===== config.mk =====
export PLATFORM = ihp-sg13g2
export DESIGN_NAME = status_register_flat
export DESIGN_NICKNAME = d
export VERILOG_FILES = /design/src/rtl/status_register_if.sv /design/src/rtl/status_register.sv /design/src/flat_wrapper.sv
export SDC_FILE = /design/constraint.sdc
export NUM_CORES = 1
export LEC_CHECK = 0
export ABC_AREA = 0
export BUFFER_PORTS_ARGS = -buffer_cell sg13g2_buf_2
export CAP_MARGIN = 20
export CORE_AREA = 20 20 83 86
export DETAILED_ROUTE_END_ITERATION = 10
export DIE_AREA = 0 0 103 106
export SLEW_MARGIN = 20
export SYNTH_ARGS = -nofsm -noshare
export SYNTH_HDL_FRONTEND = slang
export SYNTH_SLANG_ARGS = --single-unit
export TNS_END_PERCENT = 10

===== constraint.sdc =====
create_clock -name i_clk -period 0.8 [get_ports i_clk]
set_input_delay 0.16 -clock i_clk [delete_from_list [all_inputs] [get_ports i_clk]]
set_output_delay 0.16 -clock i_clk [all_outputs]
set_load 0.03 [all_outputs]

===== src/rtl/status_register_if.sv =====
// Signal bundle between the cpu6502 datapath/control and the processor status register.
// The controller side (master) drives loads, bus value and push controls; the register (slave) returns P.
interface status_register_if;
  logic [7:0] i_db;
  logic       i_db_p;
  logic       i_db0_c;
  logic       i_db1_z;
  logic       i_db2_i;
  logic       i_db3_d;
  logic       i_db6_v;
  logic       i_db7_n;
  logic       i_dbz_z;
  logic       i_acr;
  logic       i_acr_c;
  logic       i_avr;
  logic       i_avr_v;
  logic       i_ir5;
  logic       i_ir5_c;
  logic       i_ir5_i;
  logic       i_ir5_d;
  logic       i_0_v;
  logic       i_1_i;
  logic       i_so_n;
  logic       i_p_db;
  logic       i_brk;
  logic [7:0] o_p;
  logic [7:0] o_db;

  modport master (
    output i_db, i_db_p, i_db0_c, i_db1_z, i_db2_i, i_db3_d, i_db6_v, i_db7_n,
           i_dbz_z, i_acr, i_acr_c, i_avr, i_avr_v, i_ir5, i_ir5_c, i_ir5_i,
           i_ir5_d, i_0_v, i_1_i, i_so_n, i_p_db, i_brk,
    input  o_p, o_db
  );

  modport slave (
    input  i_db, i_db_p, i_db0_c, i_db1_z, i_db2_i, i_db3_d, i_db6_v, i_db7_n,
           i_dbz_z, i_acr, i_acr_c, i_avr, i_avr_v, i_ir5, i_ir5_c, i_ir5_i,
           i_ir5_d, i_0_v, i_1_i, i_so_n, i_p_db, i_brk,
    output o_p, o_db
  );
endinterface


===== src/rtl/status_register.sv =====
// 6502 processor status register: six flag flops updated on the falling edge of phi2,
// plus a synchronised falling-edge detector for the external SO pin.
module status_register (
  input  logic               i_clk,
  input  logic               i_reset_n,
  status_register_if.slave   bus
);
  logic flag_n, flag_v, flag_d, flag_i, flag_z, flag_c;
  logic next_n, next_v, next_d, next_i, next_z, next_c;
  logic so_sync1, so_sync2, so_hist;
  logic so_event;
  logic ld_c, ld_z, ld_i, ld_d, ld_v, ld_n;

  // PLP/RTI is just every DB-bit load at once.
  assign ld_c = bus.i_db0_c | bus.i_db_p;
  assign ld_z = bus.i_db1_z | bus.i_db_p;
  assign ld_i = bus.i_db2_i | bus.i_db_p;
  assign ld_d = bus.i_db3_d | bus.i_db_p;
  assign ld_v = bus.i_db6_v | bus.i_db_p;
  assign ld_n = bus.i_db7_n | bus.i_db_p;

  assign so_event = so_hist & ~so_sync2;

  always_comb begin
    next_c = flag_c;
    next_z = flag_z;
    next_i = flag_i;
    next_d = flag_d;
    next_v = flag_v;
    next_n = flag_n;

    if (bus.i_ir5_c)      next_c = bus.i_ir5;
    else if (bus.i_acr_c) next_c = bus.i_acr;
    else if (ld_c)        next_c = bus.i_db[0];

    if (ld_z)             next_z = bus.i_db[1];
    else if (bus.i_dbz_z) next_z = (bus.i_db == 8'h00);

    if (bus.i_1_i)        next_i = 1'b1;
    else if (bus.i_ir5_i) next_i = bus.i_ir5;
    else if (ld_i)        next_i = bus.i_db[2];

    if (bus.i_ir5_d)      next_d = bus.i_ir5;
    else if (ld_d)        next_d = bus.i_db[3];

    // An SO event losing to an explicit V write is dropped, since the history flop moves on regardless.
    if (bus.i_0_v)        next_v = 1'b0;
    else if (bus.i_avr_v) next_v = bus.i_avr;
    else if (ld_v)        next_v = bus.i_db[6];
    else if (so_event)    next_v = 1'b1;

    if (ld_n)             next_n = bus.i_db[7];
  end

  always_ff @(negedge i_clk or negedge i_reset_n) begin
    if (!i_reset_n) begin
      flag_n   <= 1'b0;
      flag_v   <= 1'b0;
      flag_d   <= 1'b0;
      flag_i   <= 1'b1;
      flag_z   <= 1'b0;
      flag_c   <= 1'b0;
      so_sync1 <= 1'b1;
      so_sync2 <= 1'b1;
      so_hist  <= 1'b1;
    end else begin
      flag_n   <= next_n;
      flag_v   <= next_v;
      flag_d   <= next_d;
      flag_i   <= next_i;
      flag_z   <= next_z;
      flag_c   <= next_c;
      so_sync1 <= bus.i_so_n;
      so_sync2 <= so_sync1;
      so_hist  <= so_sync2;
    end
  end

  assign bus.o_p  = {flag_n, flag_v, 2'b11, flag_d, flag_i, flag_z, flag_c};
  assign bus.o_db = bus.i_p_db ? {flag_n, flag_v, 1'b1, bus.i_brk, flag_d, flag_i, flag_z, flag_c}
                               : 8'hFF;
endmodule


===== src/flat_wrapper.sv =====
// flat-port wrapper written by rule: the top's interface ports become plain ports
module status_register_flat 
  (i_clk, i_reset_n, bus_i_db, bus_i_db_p, bus_i_db0_c, bus_i_db1_z, bus_i_db2_i, bus_i_db3_d, bus_i_db6_v, bus_i_db7_n, bus_i_dbz_z, bus_i_acr, bus_i_acr_c, bus_i_avr, bus_i_avr_v, bus_i_ir5, bus_i_ir5_c, bus_i_ir5_i, bus_i_ir5_d, bus_i_0_v, bus_i_1_i, bus_i_so_n, bus_i_p_db, bus_i_brk, bus_o_p, bus_o_db);
  status_register_if bus_i ();
  input  logic i_clk;
  input  logic i_reset_n;
  input wire logic [$bits(bus_i.i_db)-1:0] bus_i_db;
  input wire logic [$bits(bus_i.i_db_p)-1:0] bus_i_db_p;
  input wire logic [$bits(bus_i.i_db0_c)-1:0] bus_i_db0_c;
  input wire logic [$bits(bus_i.i_db1_z)-1:0] bus_i_db1_z;
  input wire logic [$bits(bus_i.i_db2_i)-1:0] bus_i_db2_i;
  input wire logic [$bits(bus_i.i_db3_d)-1:0] bus_i_db3_d;
  input wire logic [$bits(bus_i.i_db6_v)-1:0] bus_i_db6_v;
  input wire logic [$bits(bus_i.i_db7_n)-1:0] bus_i_db7_n;
  input wire logic [$bits(bus_i.i_dbz_z)-1:0] bus_i_dbz_z;
  input wire logic [$bits(bus_i.i_acr)-1:0] bus_i_acr;
  input wire logic [$bits(bus_i.i_acr_c)-1:0] bus_i_acr_c;
  input wire logic [$bits(bus_i.i_avr)-1:0] bus_i_avr;
  input wire logic [$bits(bus_i.i_avr_v)-1:0] bus_i_avr_v;
  input wire logic [$bits(bus_i.i_ir5)-1:0] bus_i_ir5;
  input wire logic [$bits(bus_i.i_ir5_c)-1:0] bus_i_ir5_c;
  input wire logic [$bits(bus_i.i_ir5_i)-1:0] bus_i_ir5_i;
  input wire logic [$bits(bus_i.i_ir5_d)-1:0] bus_i_ir5_d;
  input wire logic [$bits(bus_i.i_0_v)-1:0] bus_i_0_v;
  input wire logic [$bits(bus_i.i_1_i)-1:0] bus_i_1_i;
  input wire logic [$bits(bus_i.i_so_n)-1:0] bus_i_so_n;
  input wire logic [$bits(bus_i.i_p_db)-1:0] bus_i_p_db;
  input wire logic [$bits(bus_i.i_brk)-1:0] bus_i_brk;
  output wire logic [$bits(bus_i.o_p)-1:0] bus_o_p;
  output wire logic [$bits(bus_i.o_db)-1:0] bus_o_db;
  assign bus_i.i_db = bus_i_db;
  assign bus_i.i_db_p = bus_i_db_p;
  assign bus_i.i_db0_c = bus_i_db0_c;
  assign bus_i.i_db1_z = bus_i_db1_z;
  assign bus_i.i_db2_i = bus_i_db2_i;
  assign bus_i.i_db3_d = bus_i_db3_d;
  assign bus_i.i_db6_v = bus_i_db6_v;
  assign bus_i.i_db7_n = bus_i_db7_n;
  assign bus_i.i_dbz_z = bus_i_dbz_z;
  assign bus_i.i_acr = bus_i_acr;
  assign bus_i.i_acr_c = bus_i_acr_c;
  assign bus_i.i_avr = bus_i_avr;
  assign bus_i.i_avr_v = bus_i_avr_v;
  assign bus_i.i_ir5 = bus_i_ir5;
  assign bus_i.i_ir5_c = bus_i_ir5_c;
  assign bus_i.i_ir5_i = bus_i_ir5_i;
  assign bus_i.i_ir5_d = bus_i_ir5_d;
  assign bus_i.i_0_v = bus_i_0_v;
  assign bus_i.i_1_i = bus_i_1_i;
  assign bus_i.i_so_n = bus_i_so_n;
  assign bus_i.i_p_db = bus_i_p_db;
  assign bus_i.i_brk = bus_i_brk;
  assign bus_o_p = bus_i.o_p;
  assign bus_o_db = bus_i.o_db;
  status_register u_core (.i_clk(i_clk), .i_reset_n(i_reset_n), .bus(bus_i));
endmodule

==> results.toml, run 1 <==
[yosys]
synth_comb_area_leader = "simple AND/OR/NAND/NOR gates"
synthXorXnorAreaFrac_pct = 0
synth-compound-area-share_pct = 5.14
synth_mux_area_share_pct = 5.50
ys_types = 22
synth-simple-area-share_pct = 30.1
netlist_area_sq_um = 989
avgSynthCellArea_sq_um = 15.7
yosysSeqAreaShare_pct = 44.6
ys_ff_latch = 9
yosys_warnings = 1
syn_inst = 63

[routing]
first_iter_violations = 18
avgViaCountPerCell = 4.59
wirelength_um = 3060
firstDrtPassIters = 4
vias = 578
wl_per_cell_um = 24.2
drc = 0
ant_nets = 0

[global_route]
grt_pass1_vias = 634
track_usage_pct = 3.98
grt_max_degree = 9
overflow = 0
antenna_found_initial = 0
grt_pass1_wl_um = 4410

[clock_network]
clock_latency_ps = 200
holdBufCountCts = 0
clockBufferDepth = 2
htreeDepth = 1
cts_tree = "done"
cts_made_buffers = 3
cts-root-buf = "buf_2"
clk_pin_slew_ps = 30
clock-sinks = 9
cts_setup_buffers = 0

[finish]
final_area_sq_um = 1670
area_growth_pct = 69.4
multi_input_area_sq_um = 421
final_common_cell = "buf_2"
drive_above_1_share_pct = 47.6
final_cells = 126
fin_nets = 158
nFillCells = 250
mostFrequentLayoutCells = "36 x buf_2, 13 x inv_1, 13 x buf_1, 7 x nand2b_1, 7 x buf_4"
final_util_pct = 44.4
seq_area_sq_um = 446
diodes = 0

[power]
p_switching_uw = 297
p_comb_share_pct = 23.4
ir_drop_v = 0.00787
power_frac_clock_pct = 22.6
p_leak_uw = 0.140
swShare_pct = 24.7
sequentialPowerShare_pct = 54.0
p_int_uw = 903
power_density_nw_per_um2 = 717

[floorplan]
core_sq_um = 3770
chipHeight_um = 106
die-area_sq_um = 10900
pin_count = 47
initial_utilization_pct = 26.2
die_w_um = 103
tap-cell-count = 0
fp-row-count = 16

[timing]
final_hold_viol_count = 0
slew_violations = 0
setup_slack_ps = -340
setup_viol = 18
worstMarginPinSlew_ps = 115
slew_headroom_pct = 95.4
final.setup_skew_ps = 6.47
grt_setup_unrepaired = "true"
drv_fanout = 0

[critical_path]
cp_num_buf_inv = 1
cp-start-kind = "register"
cp_slowest_cell = "dfrbpq_2"
crit_path_max_fanout = 3
worstSetupEndpointType = "output port"
critPathKind = "register to output port"
worstPathRequired_ps = 640
max_stage_delay_ps = 200
crit_family = "flip-flops"
cp.arrival_ps = 980
crit_chain = "nand2b_1 -> buf_4"

[place]
postPlaceCellArea_sq_um = 1420
post-place-ws_ps = -370
place_congestion = 0.529
dp_hpwl_um = 2540
numPortBuffers = 43
dp.cells = 114

[job]
cap_viol_max_count = 0

[min_path]
hold_class = "register to register"

[outcome]
failed_checks = "setup timing"
outcome = "complete, but fails checks"
## layout make-up
cell class	count	area share [%]
Clock buffer	3	1.63
Timing Repair Buffer	59	40.6
Inverter	4	1.41
Clock inverter	10	3.25
Sequential cell	9	26.7
Tie cell	3	1.30
Multi-Input combinational cell	38	25.1
## layer usage
| metal | global-route usage [%] | up-vias | wire length (um) |
|---|---|---|---|
| Metal1 | - | 332 | - |
| Metal2 | 10.7 | 244 | 1700 |
| Metal3 | 5.92 | 2 | 1350 |
| Metal4 | 0 | 0 | 3 |
| Metal5 | 0 | - | 0 |
## power by group through the flow
stage / combinational, uW / clock, uW / sequential [uW]
after detailed placement: 237 / 53.2 / 647
after floorplan: 126 / 53.2 / 645
after CTS: 253 / 272 / 643
after global placement: 232 / 53.2 / 646
final: 281 / 272 / 648
after global routing: 303 / 319 / 651
## stage by stage
stage / setup TNS, ps / hold WS (ps) / total power, uW
floorplan: -2330 / 184 / 824
global placement: -3280 / 185 / 932
detailed placement: -3450 / 189 / 937
CTS: -4090 / 199 / 1170
global route: -4480 / 199 / 1270
finish: -3830 / 197 / 1200
## registers in the layout, summed over array words and instances (netlist names)
| name | count |
|---|---|
| u_core.flag_c | 1 |
| u_core.flag_d | 1 |
| u_core.flag_i | 1 |
| u_core.flag_n | 1 |
| u_core.flag_v | 1 |
| u_core.flag_z | 1 |
| u_core.so_hist | 1 |
| u_core.so_sync1 | 1 |
| u_core.so_sync2 | 1 |
## cells by family after synthesis
group,after synthesis
AOI/OAI and AO/OA,5
buffers and inverters,15
DFF,9
muxes,3
other,1
and+or+nand+nor,30
## cells in the mapped netlist
cell type | count | area, sq um
nor4_2 | 1 | 21.8
nand2b_1 | 7 | 63.5
nor2b_1 | 1 | 9.07
a21oi_1 | 1 | 9.07
dfrbpq_1 | 9 | 441
o21ai_1 | 3 | 27.2
nor4_1 | 2 | 21.8
nor3_1 | 2 | 18.1
inv_1 | 5 | 27.2
or3_2 | 2 | 29.0
buf_16 | 1 | 45.4
nand3_1 | 1 | 9.07
nor2_2 | 1 | 10.9
buf_1 | 9 | 65.3
a221oi_1 | 1 | 14.5
and3_1 | 1 | 12.7
nand4_1 | 1 | 10.9
tiehi | 1 | 7.26
mux2_1 | 3 | 54.4
nand3b_1 | 2 | 25.4
nand2_1 | 2 | 14.5
nor2_1 | 7 | 50.8
## path summary, 6_finish.rpt
path | start | slack (ps) | endpoint | cells after the start
max | u_core.flag_v$_DFFE_NN0P_ | -340 | bus_o_db[6] | 2
min | u_core.so_sync1$_DFF_NN1_ | 200 | u_core.so_sync2$_DFF_NN1_ | 0
max reg2reg | u_core.flag_c$_DFFE_NN0P_ | 110 | u_core.flag_c$_DFFE_NN0P_ | 4
min reg2reg | u_core.so_sync1$_DFF_NN1_ | 200 | u_core.so_sync2$_DFF_NN1_ | 0
max in group asynchronous | i_reset_n | 150 | u_core.flag_d$_DFFE_NN0P_ | 2
min in group asynchronous | i_reset_n | 540 | u_core.so_sync1$_DFF_NN1_ | 1
## what timing repair did
item / in CTS / in global routing
pin swaps: 4 / 5
gates cloned: 0 / 0
endpoints found under the hold margin: 0 / 0
endpoints found under the setup margin: 18 / 18
gates resized for setup: 12 / 14
No activity file was read; power rests on OpenSTA's default activity.
==> run 2, diff against run 1 <==
--- a/config.mk
+++ b/config.mk
@@ -6,11 +6,11 @@
 export NUM_CORES = 1
 export LEC_CHECK = 0
 export ABC_AREA = 0
-export BUFFER_PORTS_ARGS = -buffer_cell sg13g2_buf_2
 export CAP_MARGIN = 20
 export CORE_AREA = 20 20 83 86
 export DETAILED_ROUTE_END_ITERATION = 10
 export DIE_AREA = 0 0 103 106
+export DONT_BUFFER_PORTS = 1
 export SLEW_MARGIN = 20
 export SYNTH_ARGS = -nofsm -noshare
 export SYNTH_HDL_FRONTEND = slang
==> results.toml, run 2 (synthesis results as in run 1) <==
[floorplan]
initial_utilization_pct = 26.2
die_w_um = 103
die-area_sq_um = 10900
pin_count = 47
fp-row-count = 16
chipHeight_um = 106
core_sq_um = 3770
tap-cell-count = 0

[routing]
vias = 424
wl_per_cell_um = 34.3
firstDrtPassIters = 3
wirelength_um = 2710
first_iter_violations = 12
avgViaCountPerCell = 5.37
drc = 0
ant_nets = 0

[critical_path]
worstSetupEndpointType = "output port"
rr_startpoint = "u_core.flag_c$_DFFE_NN0P_"
endpoint = "bus_o_db[0]"
r2r_end = "u_core.flag_c$_DFFE_NN0P_"
cp_slowest_cell = "dfrbpq_1"
crit_chain = "nand2b_1 -> buf_4"
crit_family = "flip-flops"
critPathLaunch = "u_core.flag_c$_DFFE_NN0P_"
cp.arrival_ps = 960
critPathKind = "register to output port"
worstPathRequired_ps = 640
r2r_slack_ps = 100
max_stage_delay_ps = 180
cp_num_buf_inv = 1
r2r_cells = 4
cp-start-kind = "register"
crit_cells = 2
crit_path_max_fanout = 2

[clock_network]
cts_made_buffers = 3
clockBufferDepth = 2
clock-sinks = 9
cts_setup_buffers = 0
cts-root-buf = "buf_2"
clk_pin_slew_ps = 30
cts_tree = "done"
holdBufCountCts = 0
clock_latency_ps = 200
htreeDepth = 1

[place]
post-place-ws_ps = -243
place_congestion = 0.540
dp_hpwl_um = 2300
numPortBuffers = 0

[global_route]
use_metal2_pct = 9.56
overflow = 0
use_metal4_pct = 0
busiest_layer = "Metal2"
track_usage_pct = 3.66
grt_pass1_vias = 510
grt_max_degree = 11
grt_pass1_wl_um = 4020
antenna_found_initial = 0
use_metal3_pct = 5.66

[timing]
worstMarginPinSlew_ps = 194
final_hold_viol_count = 0
setup_slack_ps = -324
grt_setup_unrepaired = "true"
setup_tns_ps = -3390
final.setup_skew_ps = 11.1
slew_violations = 0
slew_headroom_pct = 92.3
setup_viol = 14
drv_fanout = 0

[finish]
drive_above_1_share_pct = 27.8
diodes = 0
area_growth_pct = 17.8
seq_area_sq_um = 443
multi_input_area_sq_um = 425
fin_nets = 111
nFillCells = 264
mostFrequentLayoutCells = "13 x inv_1, 11 x buf_4, 8 x dfrbpq_1, 7 x nor2_1, 7 x nand2b_1"
final_common_cell = "inv_1"

[power]
p_leak_uw = 0.166
ir_drop_v = 0.00457
total_power_uw = 1080
power_density_nw_per_um2 = 930

[outcome]
outcome = "complete, but fails checks"
failed_checks = "setup timing"

[job]
cap_viol_max_count = 0

[min_path]
holdCritStartpoint = "u_core.so_sync1$_DFF_NN1_"
hold_class = "register to register"
-- run 2: changes by cell type in the layout (fill, tap and decap cells not counted), moves of 2 or more --
cell / delta
dfrbpq_1: +2
buf_16: -2
dfrbpq_2: -2
nor2_1: +2
buf_4: +4
nor2_2: -2
buf_1: -12
buf_2: -33
buf_8: -4
-- run 2: repair_timing --
| action | in CTS | in global routing |
|---|---|---|
| pin swaps | 2 | 2 |
| setup endpoints to repair | 15 | 15 |
| resized for setup | 11 | 4 |
-- run 2: routing by layer --
| metal | routed length (um) | vias to the layer above | part of all wire (%) |
|---|---|---|---|
| Metal2 | 1420 | 185 | 52 |
| Metal5 | 0 | - | 0 |
| Metal3 | 1290 | 0 | 48 |
| Metal1 | - | 239 | - |
| Metal4 | 0 | 0 | 0 |
-- run 2: metrics by stage --
step | util [%] | instances | instance area, sq um | hold WS, ps
2_1_floorplan | - | 65 | 1000 | 184
3_3_place_gp | 27.1 | 67 | 1020 | 184
3_5_place_dp | 27.1 | 67 | 1020 | 185
4_1_cts | 30.3 | 79 | 1140 | 184
5_1_grt | 30.9 | 79 | 1160 | 190
6_report | 30.9 | 79 | 1160 | 182
-- run 2: worst register-to-register path: stages, from the launching register on --
cell and delay, ps:
dfrbpq_1 170, buf_4 90, or3_2 180, o21ai_1 50
a221oi_1 80
-- run 2: area by class of cell --
cell class | instances | share of cell area [%]
Timing Repair Buffer | 12 | 14.3
Sequential cell | 9 | 38.0
Clock buffer | 3 | 2.34
Multi-Input combinational cell | 38 | 36.4
Inverter | 4 | 2.34
Clock inverter | 10 | 4.67
Tie cell | 3 | 1.87
-- run 2: how the worst min path moves through the flow --
stage,end,cells past startpoint
floorplan,u_core.so_sync2$_DFF_NN1_,0
global placement,u_core.so_sync2$_DFF_NN1_,0
detailed placement,u_core.so_sync2$_DFF_NN1_,0
CTS,u_core.so_sync2$_DFF_NN1_,0
global route,u_core.so_sync2$_DFF_NN1_,0
finish,u_core.so_sync2$_DFF_NN1_,0
-- run 2: power breakdown --
| part | switching, uW | internal (uW) | total [uW] |
|---|---|---|---|
| registers | 9.52 | 634 | 643 |
| logic | 86.9 | 76.2 | 163 |
| clock network | 163 | 113 | 277 |
==> run 3, diff against run 2 <==
--- a/config.mk
+++ b/config.mk
@@ -7,10 +7,13 @@
 export LEC_CHECK = 0
 export ABC_AREA = 0
 export CAP_MARGIN = 20
+export CELL_PAD_IN_SITES_DETAIL_PLACEMENT = 1
+export CELL_PAD_IN_SITES_GLOBAL_PLACEMENT = 2
 export CORE_AREA = 20 20 83 86
 export DETAILED_ROUTE_END_ITERATION = 10
 export DIE_AREA = 0 0 103 106
 export DONT_BUFFER_PORTS = 1
+export PLACE_DENSITY_LB_ADDON = 0.1
 export SLEW_MARGIN = 20
 export SYNTH_ARGS = -nofsm -noshare
 export SYNTH_HDL_FRONTEND = slang
==> results.toml, run 3 (synthesis results as in run 1) <==
[timing]
setup_slack_ps = -315
drv_fanout = 0
final_hold_viol_count = 0
setup_tns_ps = -3310
final.setup_skew_ps = 9.04
grt_setup_unrepaired = "true"
slew_violations = 0
slew_headroom_pct = 92.2
worstMarginPinSlew_ps = 195
hold_slack_ps = 194
setup_viol = 13

[power]
total_power_uw = 1070
power_frac_clock_pct = 25.4
p_switching_uw = 252
p_comb_share_pct = 14.6
power_density_nw_per_um2 = 939
swShare_pct = 23.5
sequentialPowerShare_pct = 60.0
p_int_uw = 818
ir_drop_v = 0.00317
p_leak_uw = 0.163

[finish]
mostFrequentLayoutCells = "13 x inv_1, 9 x buf_4, 8 x dfrbpq_1, 7 x nor2_1, 7 x nand2b_1"
drive_above_1_share_pct = 26.6
final_cells = 79
area_growth_pct = 15.2
final_common_cell = "inv_1"
diodes = 0
fin_nets = 111

[critical_path]
max_stage_delay_ps = 180
worstPathRequired_ps = 640
critPathLaunch = "u_core.flag_v$_DFFE_NN0P_"
crit_chain = "nand2b_1 -> buf_4"
r2r_cells = 4
cp_slowest_cell = "dfrbpq_1"
r2r_slack_ps = 70
cp.arrival_ps = 960
r2r_end = "u_core.flag_c$_DFFE_NN0P_"
worstSetupEndpointType = "output port"
endpoint = "bus_o_db[6]"
crit_path_max_fanout = 2
cp-start-kind = "register"
rr_startpoint = "u_core.flag_c$_DFFE_NN0P_"
critPathKind = "register to output port"

[routing]
wirelength_metal2_um = 1460
wl_per_cell_um = 33.1
first_iter_violations = 6
wirelength_um = 2610
routed-wl-metal4_um = 0
firstDrtPassIters = 2
avgViaCountPerCell = 5.00
vias = 395
drc = 0
wl_metal3_um = 1150
ant_nets = 0

[min_path]
hold_class = "register to register"

[place]
place_congestion = 0.527
dp_hpwl_um = 2280
post-place-ws_ps = -260
dp.cells = 67
numPortBuffers = 0

[clock_network]
clockBufferDepth = 2
cts_setup_buffers = 0
cts_made_buffers = 3
htreeDepth = 1
cts-root-buf = "buf_2"
clk_pin_slew_ps = 30
holdBufCountCts = 0
clock-sinks = 9
cts_tree = "done"
clock_latency_ps = 200

[global_route]
grt_pass1_wl_um = 3860
track_usage_pct = 3.49
grt_max_degree = 11
grt_pass1_vias = 474
antenna_found_initial = 0
overflow = 0

[floorplan]
die_w_um = 103
tap-cell-count = 0
die-area_sq_um = 10900
fp-row-count = 16
initial_utilization_pct = 26.2
core_sq_um = 3770
chipHeight_um = 106
pin_count = 47

[job]
cap_viol_max_count = 0

[outcome]
outcome = "complete, but fails checks"
failed_checks = "setup timing"
[run 3: cell count changes in the layout (fill, tap and decap cells not counted)]
cell    change
buf_2       +2
buf_4       -2
inv_2       +1
inv_4       -1
nor4_1      +1
nor4_2      -1
[run 3: per-stage QoR]
stage	cell area, sq um	utilization (%)
floorplan	1000	-
global placement	1030	27.4
detailed placement	1030	27.4
CTS	1130	29.9
global route	1140	30.2
finish	1140	30.2
[run 3: worst min path at each step]
stage | from | end | slack [ps] | depth (start not counted)
6_report | u_core.so_sync1$_DFF_NN1_ | u_core.so_sync2$_DFF_NN1_ | 190 | 0
5_1_grt | u_core.so_sync1$_DFF_NN1_ | u_core.so_sync2$_DFF_NN1_ | 190 | 0
4_1_cts | u_core.so_sync1$_DFF_NN1_ | u_core.so_sync2$_DFF_NN1_ | 190 | 0
3_5_place_dp | u_core.so_sync1$_DFF_NN1_ | u_core.so_sync2$_DFF_NN1_ | 190 | 0
3_3_place_gp | u_core.so_sync1$_DFF_NN1_ | u_core.so_sync2$_DFF_NN1_ | 180 | 0
2_1_floorplan | u_core.so_sync1$_DFF_NN1_ | u_core.so_sync2$_DFF_NN1_ | 180 | 0
[run 3: metal layers]
layer / GRT usage, % / share of wire (%)
Metal2: 9.06 / 56
Metal3: 5.43 / 44
Metal5: 0 / 0
Metal4: 0 / 0
[run 3: area by class of cell]
type / instances / area [sq um]
Clock buffer: 3 / 27.2
Clock inverter: 10 / 54.4
Fill cell: 282 / 2630
Inverter: 4 / 23.6
Multi-Input combinational cell: 38 / 414
Sequential cell: 9 / 443
Tie cell: 3 / 21.8
Timing Repair Buffer: 12 / 156
[run 3: power by group through the flow]
stage	registers, uW	clock network, uW	logic (uW)
CTS	642	276	157
detailed placement	645	53.2	154
global placement	644	53.2	154
global route	644	333	170
finish	642	272	157
floorplan	645	53.2	126
[run 3: repair_timing]
item / CTS / global route
endpoints found under the setup margin: 14 / 15
pin swaps: 1 / 5
gates resized for setup: 4 / 2
[run 3: worst max-delay path: cells and delay by family, from the launching register on]
family        cells  cell delay [ps]
flops             1              180
simple gates      1               70
buf+inv           1              110
